[config.mk]
export PLATFORM = asap7
export DESIGN_NAME = game_score_ctrl
export DESIGN_NICKNAME = d
export VERILOG_FILES = /design/src/rtl/game_score_ctrl.sv
export SDC_FILE = /design/constraint.sdc
export NUM_CORES = 1
export LEC_CHECK = 0
export ABC_AREA = 1
export BUFFER_PORTS_ARGS = -buffer_cell BUFx4_ASAP7_75t_R
export CORE_MARGIN = 1.5
export CORE_UTILIZATION = 55
export CORNER = TC
export DETAILED_ROUTE_END_ITERATION = 7
export GPL_ROUTABILITY_DRIVEN = 0
export HOLD_SLACK_MARGIN = 10.0
export PLACE_DENSITY = 0.79
export SLEW_MARGIN = 20
export SYNTH_ARGS = -nofsm -noshare
export SYNTH_HDL_FRONTEND = slang
export SYNTH_SLANG_ARGS = --single-unit
[constraint.sdc]
# times in ps, capacitances in fF
create_clock -name clk -period 554 [get_ports clk]
set_input_delay 55.4 -clock clk [delete_from_list [all_inputs] [get_ports clk]]
set_output_delay 55.4 -clock clk [all_outputs]
set_load 5 [all_outputs]
[src/rtl/game_score_ctrl.sv]
// Game-level controller: turns the running score_pos/score_neg counters into a
// saturating signed net score, runs the countdown timer and IDLE/PLAY/OVER
// state machine, and scans a 4-digit active-low 7-segment display.
module game_score_ctrl #(
  parameter int TICK_DIV     = 25_000_000,
  parameter int GAME_SECONDS = 60,
  parameter int SCAN_BITS    = 16
) (
  input  logic       clk,
  input  logic       rst,
  input  logic       start,
  input  logic [5:0] score_pos,
  input  logic [5:0] score_neg,
  output logic [1:0] game_state,
  output logic       play,
  output logic [9:0] net_score,
  output logic [6:0] time_left,
  output logic       score_neg_led,
  output logic [3:0] an,
  output logic [6:0] seg
);

  typedef enum logic [1:0] {
    IDLE = 2'd0,
    PLAY = 2'd1,
    OVER = 2'd2
  } state_t;

  localparam int TICK_W = (TICK_DIV > 1) ? $clog2(TICK_DIV) : 1;
  localparam logic [TICK_W-1:0] TICK_LAST = TICK_W'(TICK_DIV - 1);
  localparam logic [6:0]        TIME_LOAD = 7'(GAME_SECONDS);

  state_t                state_q, state_d;
  logic                  start_q;
  logic [5:0]            prev_pos_q, prev_neg_q;
  logic [TICK_W-1:0]     tick_q, tick_d;
  logic [SCAN_BITS-1:0]  scan_q, scan_d;
  logic signed [9:0]     net_q, net_d;
  logic [6:0]            time_q, time_d;
  logic [3:0]            an_q, an_d;
  logic [6:0]            seg_q, seg_d;
  logic                  led_q, led_d;
  logic                  play_q, play_d;

  logic                  rise;
  logic [5:0]            dp, dn;
  logic signed [11:0]    sum;
  logic [1:0]            sel;
  logic [6:0]            mag;
  logic [3:0]            digit;

  // Clamp a 12-bit intermediate score into the 10-bit signed range.
  function automatic logic signed [9:0] sat10(input logic signed [11:0] v);
    if (v > 12'sd511)       return 10'sd511;
    else if (v < -12'sd512) return -10'sd512;
    else                    return $signed(v[9:0]);
  endfunction

  // Magnitude of the score limited to two decimal digits; -512 widened first.
  function automatic logic [6:0] mag99(input logic signed [9:0] v);
    logic signed [10:0] w;
    logic [10:0]        a;
    w = $signed({v[9], v});
    a = (w < 0) ? 11'(-w) : 11'(w);
    return (a > 11'd99) ? 7'd99 : a[6:0];
  endfunction

  // Active-low segment pattern {g,f,e,d,c,b,a} for one decimal digit.
  function automatic logic [6:0] seg7(input logic [3:0] d);
    case (d)
      4'd0:    return 7'h40;
      4'd1:    return 7'h79;
      4'd2:    return 7'h24;
      4'd3:    return 7'h30;
      4'd4:    return 7'h19;
      4'd5:    return 7'h12;
      4'd6:    return 7'h02;
      4'd7:    return 7'h78;
      4'd8:    return 7'h00;
      4'd9:    return 7'h10;
      default: return 7'h7F;
    endcase
  endfunction

  // Next-state logic: deltas, score accumulation, timer, FSM and display digit.
  always_comb begin
    rise   = start & ~start_q;
    dp     = score_pos - prev_pos_q;
    dn     = score_neg - prev_neg_q;
    sum    = $signed({{2{net_q[9]}}, net_q}) + $signed({6'b0, dp}) - $signed({6'b0, dn});

    state_d = state_q;
    net_d   = net_q;
    time_d  = time_q;
    tick_d  = tick_q;

    case (state_q)
      IDLE, OVER: begin
        if (state_q == OVER) tick_d = '0;
        if (rise) begin
          state_d = PLAY;
          net_d   = '0;
          time_d  = TIME_LOAD;
          tick_d  = '0;
        end
      end
      PLAY: begin
        net_d = sat10(sum);
        if (tick_q == TICK_LAST) begin
          tick_d = '0;
          time_d = time_q - 7'd1;
          if (time_q == 7'd1) state_d = OVER;
        end else begin
          tick_d = tick_q + 1'b1;
        end
      end
      default: state_d = IDLE;
    endcase

    play_d = (state_d == PLAY);
    led_d  = net_d[9];

    scan_d = scan_q + 1'b1;
    sel    = scan_q[SCAN_BITS-1 -: 2];
    mag    = mag99(net_q);
    case (sel)
      2'd3:    digit = 4'(time_q / 7'd10);
      2'd2:    digit = 4'(time_q % 7'd10);
      2'd1:    digit = 4'(mag / 7'd10);
      default: digit = 4'(mag % 7'd10);
    endcase
    an_d  = ~(4'b0001 << sel);
    seg_d = seg7(digit);
  end

  // State register for the FSM, score, timer, input history and display.
  always_ff @(posedge clk) begin
    if (!rst) begin
      state_q    <= IDLE;
      start_q    <= 1'b0;
      prev_pos_q <= score_pos;
      prev_neg_q <= score_neg;
      tick_q     <= '0;
      scan_q     <= '0;
      net_q      <= '0;
      time_q     <= TIME_LOAD;
      an_q       <= 4'b1111;
      seg_q      <= 7'h7F;
      led_q      <= 1'b0;
      play_q     <= 1'b0;
    end else begin
      state_q    <= state_d;
      start_q    <= start;
      prev_pos_q <= score_pos;
      prev_neg_q <= score_neg;
      tick_q     <= tick_d;
      scan_q     <= scan_d;
      net_q      <= net_d;
      time_q     <= time_d;
      an_q       <= an_d;
      seg_q      <= seg_d;
      led_q      <= led_d;
      play_q     <= play_d;
    end
  end

  assign game_state    = state_q;
  assign play          = play_q;
  assign net_score     = net_q;
  assign time_left     = time_q;
  assign score_neg_led = led_q;
  assign an            = an_q;
  assign seg           = seg_q;

endmodule

==> flow_metrics.py, run 1 <==
metrics = {
    "detailed_routing": {
        "final_antenna_net_count": 0,
        "wire_per_inst_um": 1.53,
        "firstDrtPassIters": 4,
        "routed_wl_mm": 1.39,
        "drc": 0,
        "vias": 5702,
        "drt-initial-drc-count": 100,
        "detail_route.vias_per_cell": 6.25,
    },
    "clock_network": {
        "htreeDepth": 3,
        "worstSkewPairLatency_ps": 67,
        "cts_inserted_buffers": 9,
        "cts_tree": "built",
        "cts-root-buf": "BUFx4",
        "cts.clk_slew.worst_paths_ps": 29,
        "cts_num_sinks": 84,
        "cts_buffer_depth": 2,
    },
    "floorplan": {
        "die_w_um": 15.0,
        "die_h_um": 15.0,
        "start_util": 0.567,
        "coreArea_um2": 139,
        "io_pins": 47,
        "rows": 43,
        "dieArea_um2": 224,
    },
    "yosys": {
        "yosysTopAreaCell": "DFFHQNx1",
        "ys_top_cells_by_area": "DFFHQNx1 (31%), INVx1 (7.8%), NAND2x1 (7.0%), NOR2x1 (6.5%), AND3x1 (5.3%)",
        "async_flop_share": 0,
        "ys_ff_latch": 84,
        "yosysMostFrequentCell": "INVx1",
        "ys_seq_area_frac": 0.312,
        "synth.avg_cell_area_um2": 0.116,
        "yosysWarningCount": 1,
        "synth_common_cells": "INVx1 (141), DFFHQNx1 (84), NAND2x1 (63)",
        "synth.distinct_cells": 32,
        "syn_nets": 712,
        "syn_inst": 678,
        "syn_area_um2": 78.6,
        "yosys_most_used_dff": "DFFHQNx1",
        "yosys.area.top_type_share": 0.312,
    },
    "critical_path": {
        "timing.rr.start": "prev_neg_q[0]$_DFF_P_",
        "worstPathMaxFanout": 6,
        "cp-start-kind": "flop",
        "end_kind": "flop",
        "startpoint": "prev_neg_q[0]$_DFF_P_",
        "worstSetupPathType": "reg -> reg",
        "ff2ff_path_depth": 17,
        "worstPathArrival_ps": 666,
        "cp.required_ps": 613,
        "reg2reg_setup_slack_ps": -54,
    },
    "finish": {
        "drive_above_1_share": 0.332,
        "fin_area_um2": 96.0,
        "n_antenna_cell": 0,
        "nets": 855,
        "areaGrowthSynthToFinish_pct": 22.2,
    },
    "sta": {
        "final_hold_viol_count": 0,
        "min_period_ps": 608,
        "slew_headroom": 0.708,
        "setup_viol": 17,
        "clock_skew_ps": 6.15,
        "slew_viol_final": 0,
        "worstMarginPinSlew_ps": 93.3,
        "grt_setup_unrepaired": "true",
        "max_freq_mhz": 1650,
        "worst_slack_ps": -53.5,
        "fin_crit_sh": 1.10,
    },
    "worst_hold_path": {
        "hold_path_class": "in -> reg",
        "worstHoldStart": "score_pos[5]",
        "whs_path_depth": 2,
    },
    "power_and_ir_drop": {
        "p_leak_uw": 0.0905,
        "p_total_uw": 1590,
        "powerDensity_nw_per_um2": 16500,
        "irDropWorstVdd_mv": 8.71,
    },
    "place": {
        "port_buffers": 46,
        "place_area_um2": 90.6,
        "dpl.hpwl_mm": 1.12,
    },
    "grt": {
        "grt_first_pass_wirelength_mm": 2.35,
        "grt_pass1_vias": 5560,
        "grt_use_total": 0.0766,
        "grt_max_degree": 31,
        "gr-total-overflow": 0,
    },
    "run_status": {
        "failed_checks": "negative setup slack",
        "status": "finished, violations left",
    },
    "flow_run": {
        "drv_cap": 0,
    },
}
routing by layer:
metal | share of wire | routed length, um | global-route usage
M4 | 0.072 | 100 | 0.0207
M6 | 0 | 0 | 0
M7 | 0 | 0 | 0
M3 | 0.54 | 750 | 0.168
M2 | 0.37 | 509 | 0.159
M5 | 0.022 | 31 | 0.0229
placed cells by master, fill, tap and decap left out, drive strengths merged, types with 3 or more instances in the layout:
master	synthesis	routed
OR3	13	13
DFFHQN	84	84
AND4	3	3
AOI211	4	4
BUF	15	160
OAI22	4	4
NAND2	67	67
OAI21	32	32
AO32	3	3
AND5	5	5
INV	150	153
FA	19	19
XOR2	18	18
NOR2	60	60
OA211	7	7
AND3	48	48
OA21	20	20
AOI21	34	34
AND2	31	31
NAND3	12	12
AO21	36	36
NOR3	5	5
worst max-delay path: stages, from the launching register on:
cell and delay, ps:
DFFHQNx1 62, NOR2x1 18, FAx1 29, FAx1 32, FAx1 30, INVx1 19, FAx1 71, FAx1 79
FAx1 32, INVx1 19, FAx1 29, INVx1 20, FAx1 33, AND5x1 48, NOR2x1 20, INVx2 24
AO21x1 22, AOI21x1 10
area by class of cell:
| cell class | instances | area (um^2) |
|---|---|---|
| fill | 698 | 42.5 |
| inverter | 150 | 6.81 |
| multi-input combinational | 429 | 46.6 |
| clock buffer | 13 | 1.43 |
| tap | 86 | 2.51 |
| sequential | 84 | 24.6 |
| timing repair buffer | 147 | 13.8 |
| clock inverter | 3 | 0.335 |
sequential cells by signal, summed over array words and instances (netlist names):
register and flops:
prev_pos_q 6, game_state 2, prev_neg_q 6, seg 7
tick_q 25, scan_q 16, time_left 7, start_q 1
net_score 10, an 4
report_power, final:
group	total (uW)	internal (uW)	leakage, uW	switching [uW]
registers	226	217	0.0189	9.66
clock network	115	48.9	0.00216	65.7
logic	1250	586	0.0695	661
total	1590	851	0.0905	736
per-stage QoR:
stage	instances	hold slack, ps	setup WS [ps]	TNS (ps)	utilization
after global routing	912	10.4	-87.6	-1105	0.693
after detailed placement	860	65.6	-67.5	-792	0.654
after global placement	860	63.6	-56.4	-620	0.654
after CTS	898	10.6	-51.2	-594	0.684
after floorplan	678	44.8	-35.4	-507	-
final	912	14.7	-53.5	-603	0.693
path summary, 6_finish.rpt:
path                                                   to
worst max register to register  net_score[4]$_SDFFE_PN0P_
worst min-delay path                prev_pos_q[5]$_DFF_P_
worst min register to register      scan_q[12]$_SDFF_PN0_
worst max-delay path            net_score[4]$_SDFFE_PN0P_
repair_timing:
item                                    in CTS  in global routing
pin swaps                                   42                 22
endpoints found under the setup margin      17                 17
hold buffers                                10                 10
gates cloned                                 0                  0
gates resized for setup                     10                  5
endpoints found under the hold margin       10                 10
setup buffers                               12                  4
logic make-up after synthesis:
logic type	share of synthesized area
flip-flops	0.312
adder cells (fa/ha/maj)	0.0493
buffers and inverters	0.101
AND/OR/NAND/NOR	0.302
XOR/XNOR	0.0408
AO/OA/AOI/OAI	0.195
(Power assumes the default switching activity.)
==> run 2, diff against run 1 <==
CELL_PAD_IN_SITES_DETAIL_PLACEMENT = 0   (was unset)
CELL_PAD_IN_SITES_GLOBAL_PLACEMENT = 2   (was unset)
CORE_UTILIZATION = 35   (was 55)
PLACE_DENSITY = unset   (was 0.79)
PLACE_DENSITY_LB_ADDON = 0.1   (was unset)
==> flow_metrics.py, run 2 (same netlist as run 1, synthesis figures left out) <==
metrics = {
    "grt": {
        "use_m3": 0.118,
        "use_m2": 0.140,
        "grt_pass1_vias": 5715,
        "grt.busiest_layer": "M2",
        "gr-total-overflow": 0,
        "grt_max_degree": 31,
        "grt_first_pass_wirelength_mm": 2.57,
        "grt_use_total": 0.0595,
        "use_m4": 0.0171,
    },
    "finish": {
        "final_cell_mix": "INVx1 (139), BUFx3 (92), DFFHQNx1 (80)",
        "areaGrowthSynthToFinish_pct": 27.6,
        "fillerInstances": 1194,
        "largest-register": "tick_q",
        "final-instance-count-excl-fill": 959,
        "n_antenna_cell": 0,
        "nets": 878,
        "layout_commonest_cell": "INVx1",
        "fin_area_um2": 100,
        "largest_register_ffs": 25,
        "drive_above_1_share": 0.345,
    },
    "critical_path": {
        "path_cells": "NOR2x1 > FAx1 > INVx1 > FAx1 > FAx1 > FAx1 > INVx1 > FAx1 > FAx1 > INVx1 > FAx1 > INVx1 > FAx1 > AND5x1 > NOR2x1 > INVx2 > AO21x1 > AOI21x1",
        "cp.required_ps": 616,
        "path_buf_inv": 5,
        "crit_slowest_cell": "FAx1",
        "crit_family": "adder cells",
        "worstSetupPathType": "reg -> reg",
        "crit_top_cell": "FAx1",
        "end_kind": "flop",
        "max_stage_delay_ps": 67,
        "worstPathMaxFanout": 6,
        "worstPathArrival_ps": 658,
        "cp-start-kind": "flop",
    },
    "detailed_routing": {
        "detail_route.vias_per_cell": 5.91,
        "routed_wl_mm": 1.50,
        "final_antenna_net_count": 0,
        "drc": 0,
        "drt-initial-drc-count": 105,
        "wl_m2_um": 662,
        "firstDrtPassIters": 3,
        "m3_length_um": 726,
        "vias": 5672,
        "wl_m4_um": 84,
        "wire_per_inst_um": 1.57,
    },
    "place": {
        "dpl.hpwl_mm": 1.21,
        "dp.cells": 899,
        "place_area_um2": 92.5,
        "port_buffers": 46,
    },
    "floorplan": {
        "rows": 55,
        "coreArea_um2": 222,
        "die_w_um": 18.0,
        "die_h_um": 18.0,
        "start_util": 0.354,
        "dieArea_um2": 324,
        "io_pins": 47,
    },
    "sta": {
        "clock_skew_ps": 6.59,
        "min_period_ps": 596,
        "final_hold_viol_count": 0,
        "fin_crit_sh": 1.08,
        "slew_viol_final": 0,
        "worst_slack_ps": -42.2,
        "slew_headroom": 0.663,
        "worstMarginPinSlew_ps": 108,
        "setup_viol": 17,
        "max_freq_mhz": 1680,
        "grt_setup_unrepaired": "true",
    },
    "clock_network": {
        "worstSkewPairLatency_ps": 68,
        "cts_tree": "built",
        "cts_num_sinks": 84,
        "cts_buffer_depth": 2,
        "cts-root-buf": "BUFx4",
        "cts_inserted_buffers": 9,
        "cts.clk_slew.worst_paths_ps": 32,
        "htreeDepth": 3,
    },
    "flow_run": {
        "drv_cap": 0,
    },
    "power_and_ir_drop": {
        "powerDensity_nw_per_um2": 16400,
        "irDropWorstVdd_mv": 11.4,
        "p_leak_uw": 0.0955,
    },
    "run_status": {
        "status": "finished, violations left",
        "failed_checks": "negative setup slack",
    },
    "worst_hold_path": {
        "hold_path_class": "in -> reg",
    },
}
==> run 2: cell types whose count changed in the layout (fill, tap and decap cells not counted), sizes merged <==
cell / delta
BUF: +22
CKINVDC: +4
INV: -3
==> run 2: per-layer routing <==
metal,vias to the layer above,share of wire
M1,2436,-
M2,3056,0.44
M3,152,0.48
M4,28,0.056
M5,0,0.018
M6,0,0
M7,-,0
==> run 2: repair_timing <==
action                                  4_1_cts  5_1_grt
gates resized for setup                       8        2
pin swaps                                    48       22
endpoints found under the setup margin       17       17
hold endpoints to repair                     12        1
hold buffers                                 22        1
setup buffers                                18        5
==> run 2: path summary, 6_finish.rpt <==
kind | cells after the start | slack, ps | from | endpoint
max | 18 | -42 | prev_pos_q[0]$_DFF_P_ | net_score[4]$_SDFFE_PN0P_
min | 3 | 26 | score_neg[3] | prev_neg_q[3]$_DFF_P_
max reg2reg | 18 | -42 | prev_pos_q[0]$_DFF_P_ | net_score[4]$_SDFFE_PN0P_
min reg2reg | 2 | 64 | scan_q[12]$_SDFF_PN0_ | scan_q[12]$_SDFF_PN0_
==> run 2: worst min-delay path, cell delays in order <==
cell and delay (ps):
BUFx2 15, BUFx4 24, BUFx2 18
==> run 2: area by class of cell <==
type | count | area (um^2) | area share
Clock buffer | 12 | 2.23 | 0.0222
Multi-Input combinational cell | 429 | 46.5 | 0.464
Sequential cell | 84 | 24.6 | 0.245
Inverter | 150 | 6.77 | 0.0674
Timing Repair Buffer | 170 | 15.7 | 0.157
Clock inverter | 4 | 1.34 | 0.0134
Tap cell | 110 | 3.21 | 0.0320
==> run 2: power by group <==
| group | internal [uW] | switching [uW] |
|---|---|---|
| combinational | 597 | 655 |
| sequential | 216 | 9.58 |
| clock | 89.6 | 78.3 |
==> run 2: per-stage QoR <==
stage | utilization | power (uW) | setup TNS (ps) | setup WS [ps] | hold WS, ps
3_3_place_gp | 0.417 | 1340 | -715 | -65.0 | 63.6
4_1_cts | 0.449 | 1650 | -606 | -49.8 | 10.5
6_report | 0.452 | 1650 | -513 | -42.2 | 26.3
3_5_place_dp | 0.417 | 1350 | -757 | -67.2 | 64.2
2_1_floorplan | - | 1030 | -507 | -35.4 | 44.8
5_1_grt | 0.452 | 1720 | -1071 | -77.1 | 21.3
==> run 3, diff against run 2 <==
ABC_AREA = unset   (was 1)
CORE_UTILIZATION = 36   (was 35)
==> flow_metrics.py, run 3 <==
metrics = {
    "clock_network": {
        "cts_resized": 0,
        "worstSkewPairLatency_ps": 69,
        "cts.clk_slew.worst_paths_ps": 31,
        "cts_num_sinks": 84,
        "htreeDepth": 3,
        "cts_buffer_depth": 2,
        "cts_inserted_buffers": 9,
        "cts-root-buf": "BUFx4",
        "cts_tree": "built",
    },
    "grt": {
        "grt_max_degree": 39,
        "grt_pass1_vias": 5536,
        "grt_use_total": 0.0627,
        "grt_first_pass_wirelength_mm": 2.69,
        "gr-total-overflow": 0,
    },
    "sta": {
        "max_freq_mhz": 1640,
        "worstMarginPinSlew_ps": 117,
        "slew_viol_final": 0,
        "grt_setup_unrepaired": "true",
        "final_hold_viol_count": 0,
        "timing.hold.ws_ps": 25.8,
        "fin_crit_sh": 1.10,
        "slew_headroom": 0.635,
        "setup_viol": 10,
        "worst_slack_ps": -55.9,
        "clock_skew_ps": 5.73,
        "min_period_ps": 610,
    },
    "yosys": {
        "synth_common_cells": "DFFHQNx1 (84), INVx1 (76), AND2x2 (53)",
        "yosys_most_used_dff": "DFFHQNx1",
        "async_flop_share": 0,
        "synth.distinct_cells": 42,
        "syn_nets": 690,
        "yosys.area.top_type_share": 0.301,
        "syn_area_um2": 81.5,
        "ys_top_cells_by_area": "DFFHQNx1 (30%), AND2x2 (5.7%), AND3x1 (5.0%), AO21x1 (4.8%), FAx1 (4.8%)",
        "yosysMostFrequentCell": "DFFHQNx1",
        "ys_seq_area_frac": 0.301,
        "syn_inst": 656,
        "yosysTopAreaCell": "DFFHQNx1",
        "ys_ff_latch": 84,
        "synth.avg_cell_area_um2": 0.124,
        "yosysWarningCount": 1,
    },
    "detailed_routing": {
        "final_antenna_net_count": 0,
        "vias": 5746,
        "wire_per_inst_um": 1.98,
        "wl_m2_um": 716,
        "detail_route.vias_per_cell": 6.84,
        "m3_length_um": 840,
        "drc": 0,
        "drt-initial-drc-count": 142,
        "wl_m4_um": 73,
        "routed_wl_mm": 1.66,
        "firstDrtPassIters": 4,
    },
    "critical_path": {
        "worstSetupPathType": "reg -> reg",
        "worstPathArrival_ps": 675,
        "path_buf_inv": 4,
        "max_stage_delay_ps": 76,
        "crit_top_cell": "FAx1",
        "path_cells": "NOR2x1 > FAx1 > INVx1 > FAx1 > FAx1 > INVx1 > FAx1 > FAx1 > FAx1 > INVx1 > FAx1 > INVx1 > FAx1 > AND3x1 > AO21x2 > OA21x2 > NOR2x1 > OA21x2",
        "cp.required_ps": 619,
        "crit_slowest_cell": "FAx1",
        "end_kind": "flop",
        "crit_family": "adder cells",
        "worstPathMaxFanout": 5,
        "cp-start-kind": "flop",
    },
    "floorplan": {
        "die_w_um": 18.0,
        "rows": 55,
        "start_util": 0.365,
        "die_h_um": 18.0,
        "io_pins": 47,
        "dieArea_um2": 326,
        "coreArea_um2": 223,
    },
    "finish": {
        "areaGrowthSynthToFinish_pct": 13.8,
        "multi_input_area_um2": 50.8,
        "nets": 759,
        "drive_above_1_share": 0.363,
        "layout_commonest_cell": "DFFHQNx1",
        "final_cell_mix": "DFFHQNx1 (84), INVx1 (76), BUFx4 (55)",
        "n_antenna_cell": 0,
        "regArea_um2": 24.5,
        "largest-register": "tick_q",
        "largest_register_ffs": 25,
        "final_util": 0.416,
        "fillerInstances": 1110,
    },
    "power_and_ir_drop": {
        "powerDensity_nw_per_um2": 9390,
        "irDropWorstVdd_mv": 3.67,
        "p_leak_uw": 0.0842,
    },
    "place": {
        "port_buffers": 46,
        "dpl.hpwl_mm": 1.29,
    },
    "run_status": {
        "status": "finished, violations left",
        "failed_checks": "negative setup slack",
    },
    "flow_run": {
        "drv_cap": 0,
    },
    "worst_hold_path": {
        "hold_path_class": "in -> reg",
    },
}
run 3: power breakdown:
part	switching, uW	total [uW]	internal (uW)
registers	14.1	220	206
logic	268	530	262
clock network	79.9	120	40.2
total	362	871	509
run 3: final cells by class:
cell class                      instances  area share
Timing Repair Buffer                   93      0.0914
Inverter                               76      0.0359
Sequential cell                        84       0.264
Tap cell                              110      0.0346
Clock inverter                          7      0.0160
Clock buffer                            9     0.00991
Multi-Input combinational cell        461       0.548
run 3: logic make-up (layout without fill, tap and decap cells):
group	count (synthesis)	after routing	synth area share
DFF	84	84	0.301
adders and majority gates	22	22	0.0524
AOI/OAI and AO/OA	154	154	0.225
xor gates and xnor gates	30	30	0.0591
and+or+nand+nor	255	255	0.286
buffers and inverters	111	185	0.0762
run 3: final timing paths:
path | cells after the start | to | slack (ps) | start
max | 18 | net_score[7]$_SDFFE_PN0P_ | -56 | prev_pos_q[0]$_DFF_P_
min | 3 | prev_neg_q[1]$_DFF_P_ | 26 | score_neg[1]
max reg2reg | 18 | net_score[7]$_SDFFE_PN0P_ | -56 | prev_pos_q[0]$_DFF_P_
min reg2reg | 2 | scan_q[11]$_SDFF_PN0_ | 65 | scan_q[11]$_SDFF_PN0_
run 3: routing by layer:
layer  track usage  vias up  share of wire
M1               -     2373              -
M2           0.143     3167           0.43
M3           0.132      175           0.51
M4          0.0163       31          0.044
M5          0.0116        0          0.017
M6               0        0              0
M7               0        -              0
run 3: repair_timing:
item | in CTS | in global routing
pin swaps | 7 | 1
hold endpoints to repair | 12 | 1
setup buffers | 1 | 0
hold buffers | 22 | 1
cloned | 0 | 0
endpoints found under the setup margin | 10 | 10
run 3: stage by stage:
stage	instance area (um^2)	std cells	total power (uW)	setup slack [ps]	TNS (ps)
finish	92.7	840	871	-55.9	-443
global route	92.7	840	907	-86.3	-743
CTS	92.6	839	878	-61.9	-504
detailed placement	88.5	800	756	-75.3	-661
global placement	88.5	800	755	-73.6	-633
floorplan	81.5	656	687	-37.4	-275
run 3: worst reg2reg max path, stage by stage, from the launching register on:
cell and delay, ps:
DFFHQNx1 62, NOR2x1 19, FAx1 23, INVx1 18
FAx1 31, FAx1 26, INVx1 19, FAx1 59
FAx1 76, FAx1 37, INVx1 19, FAx1 29
INVx1 19, FAx1 40, AND3x1 40, AO21x2 32
OA21x2 26, NOR2x1 10, OA21x2 25
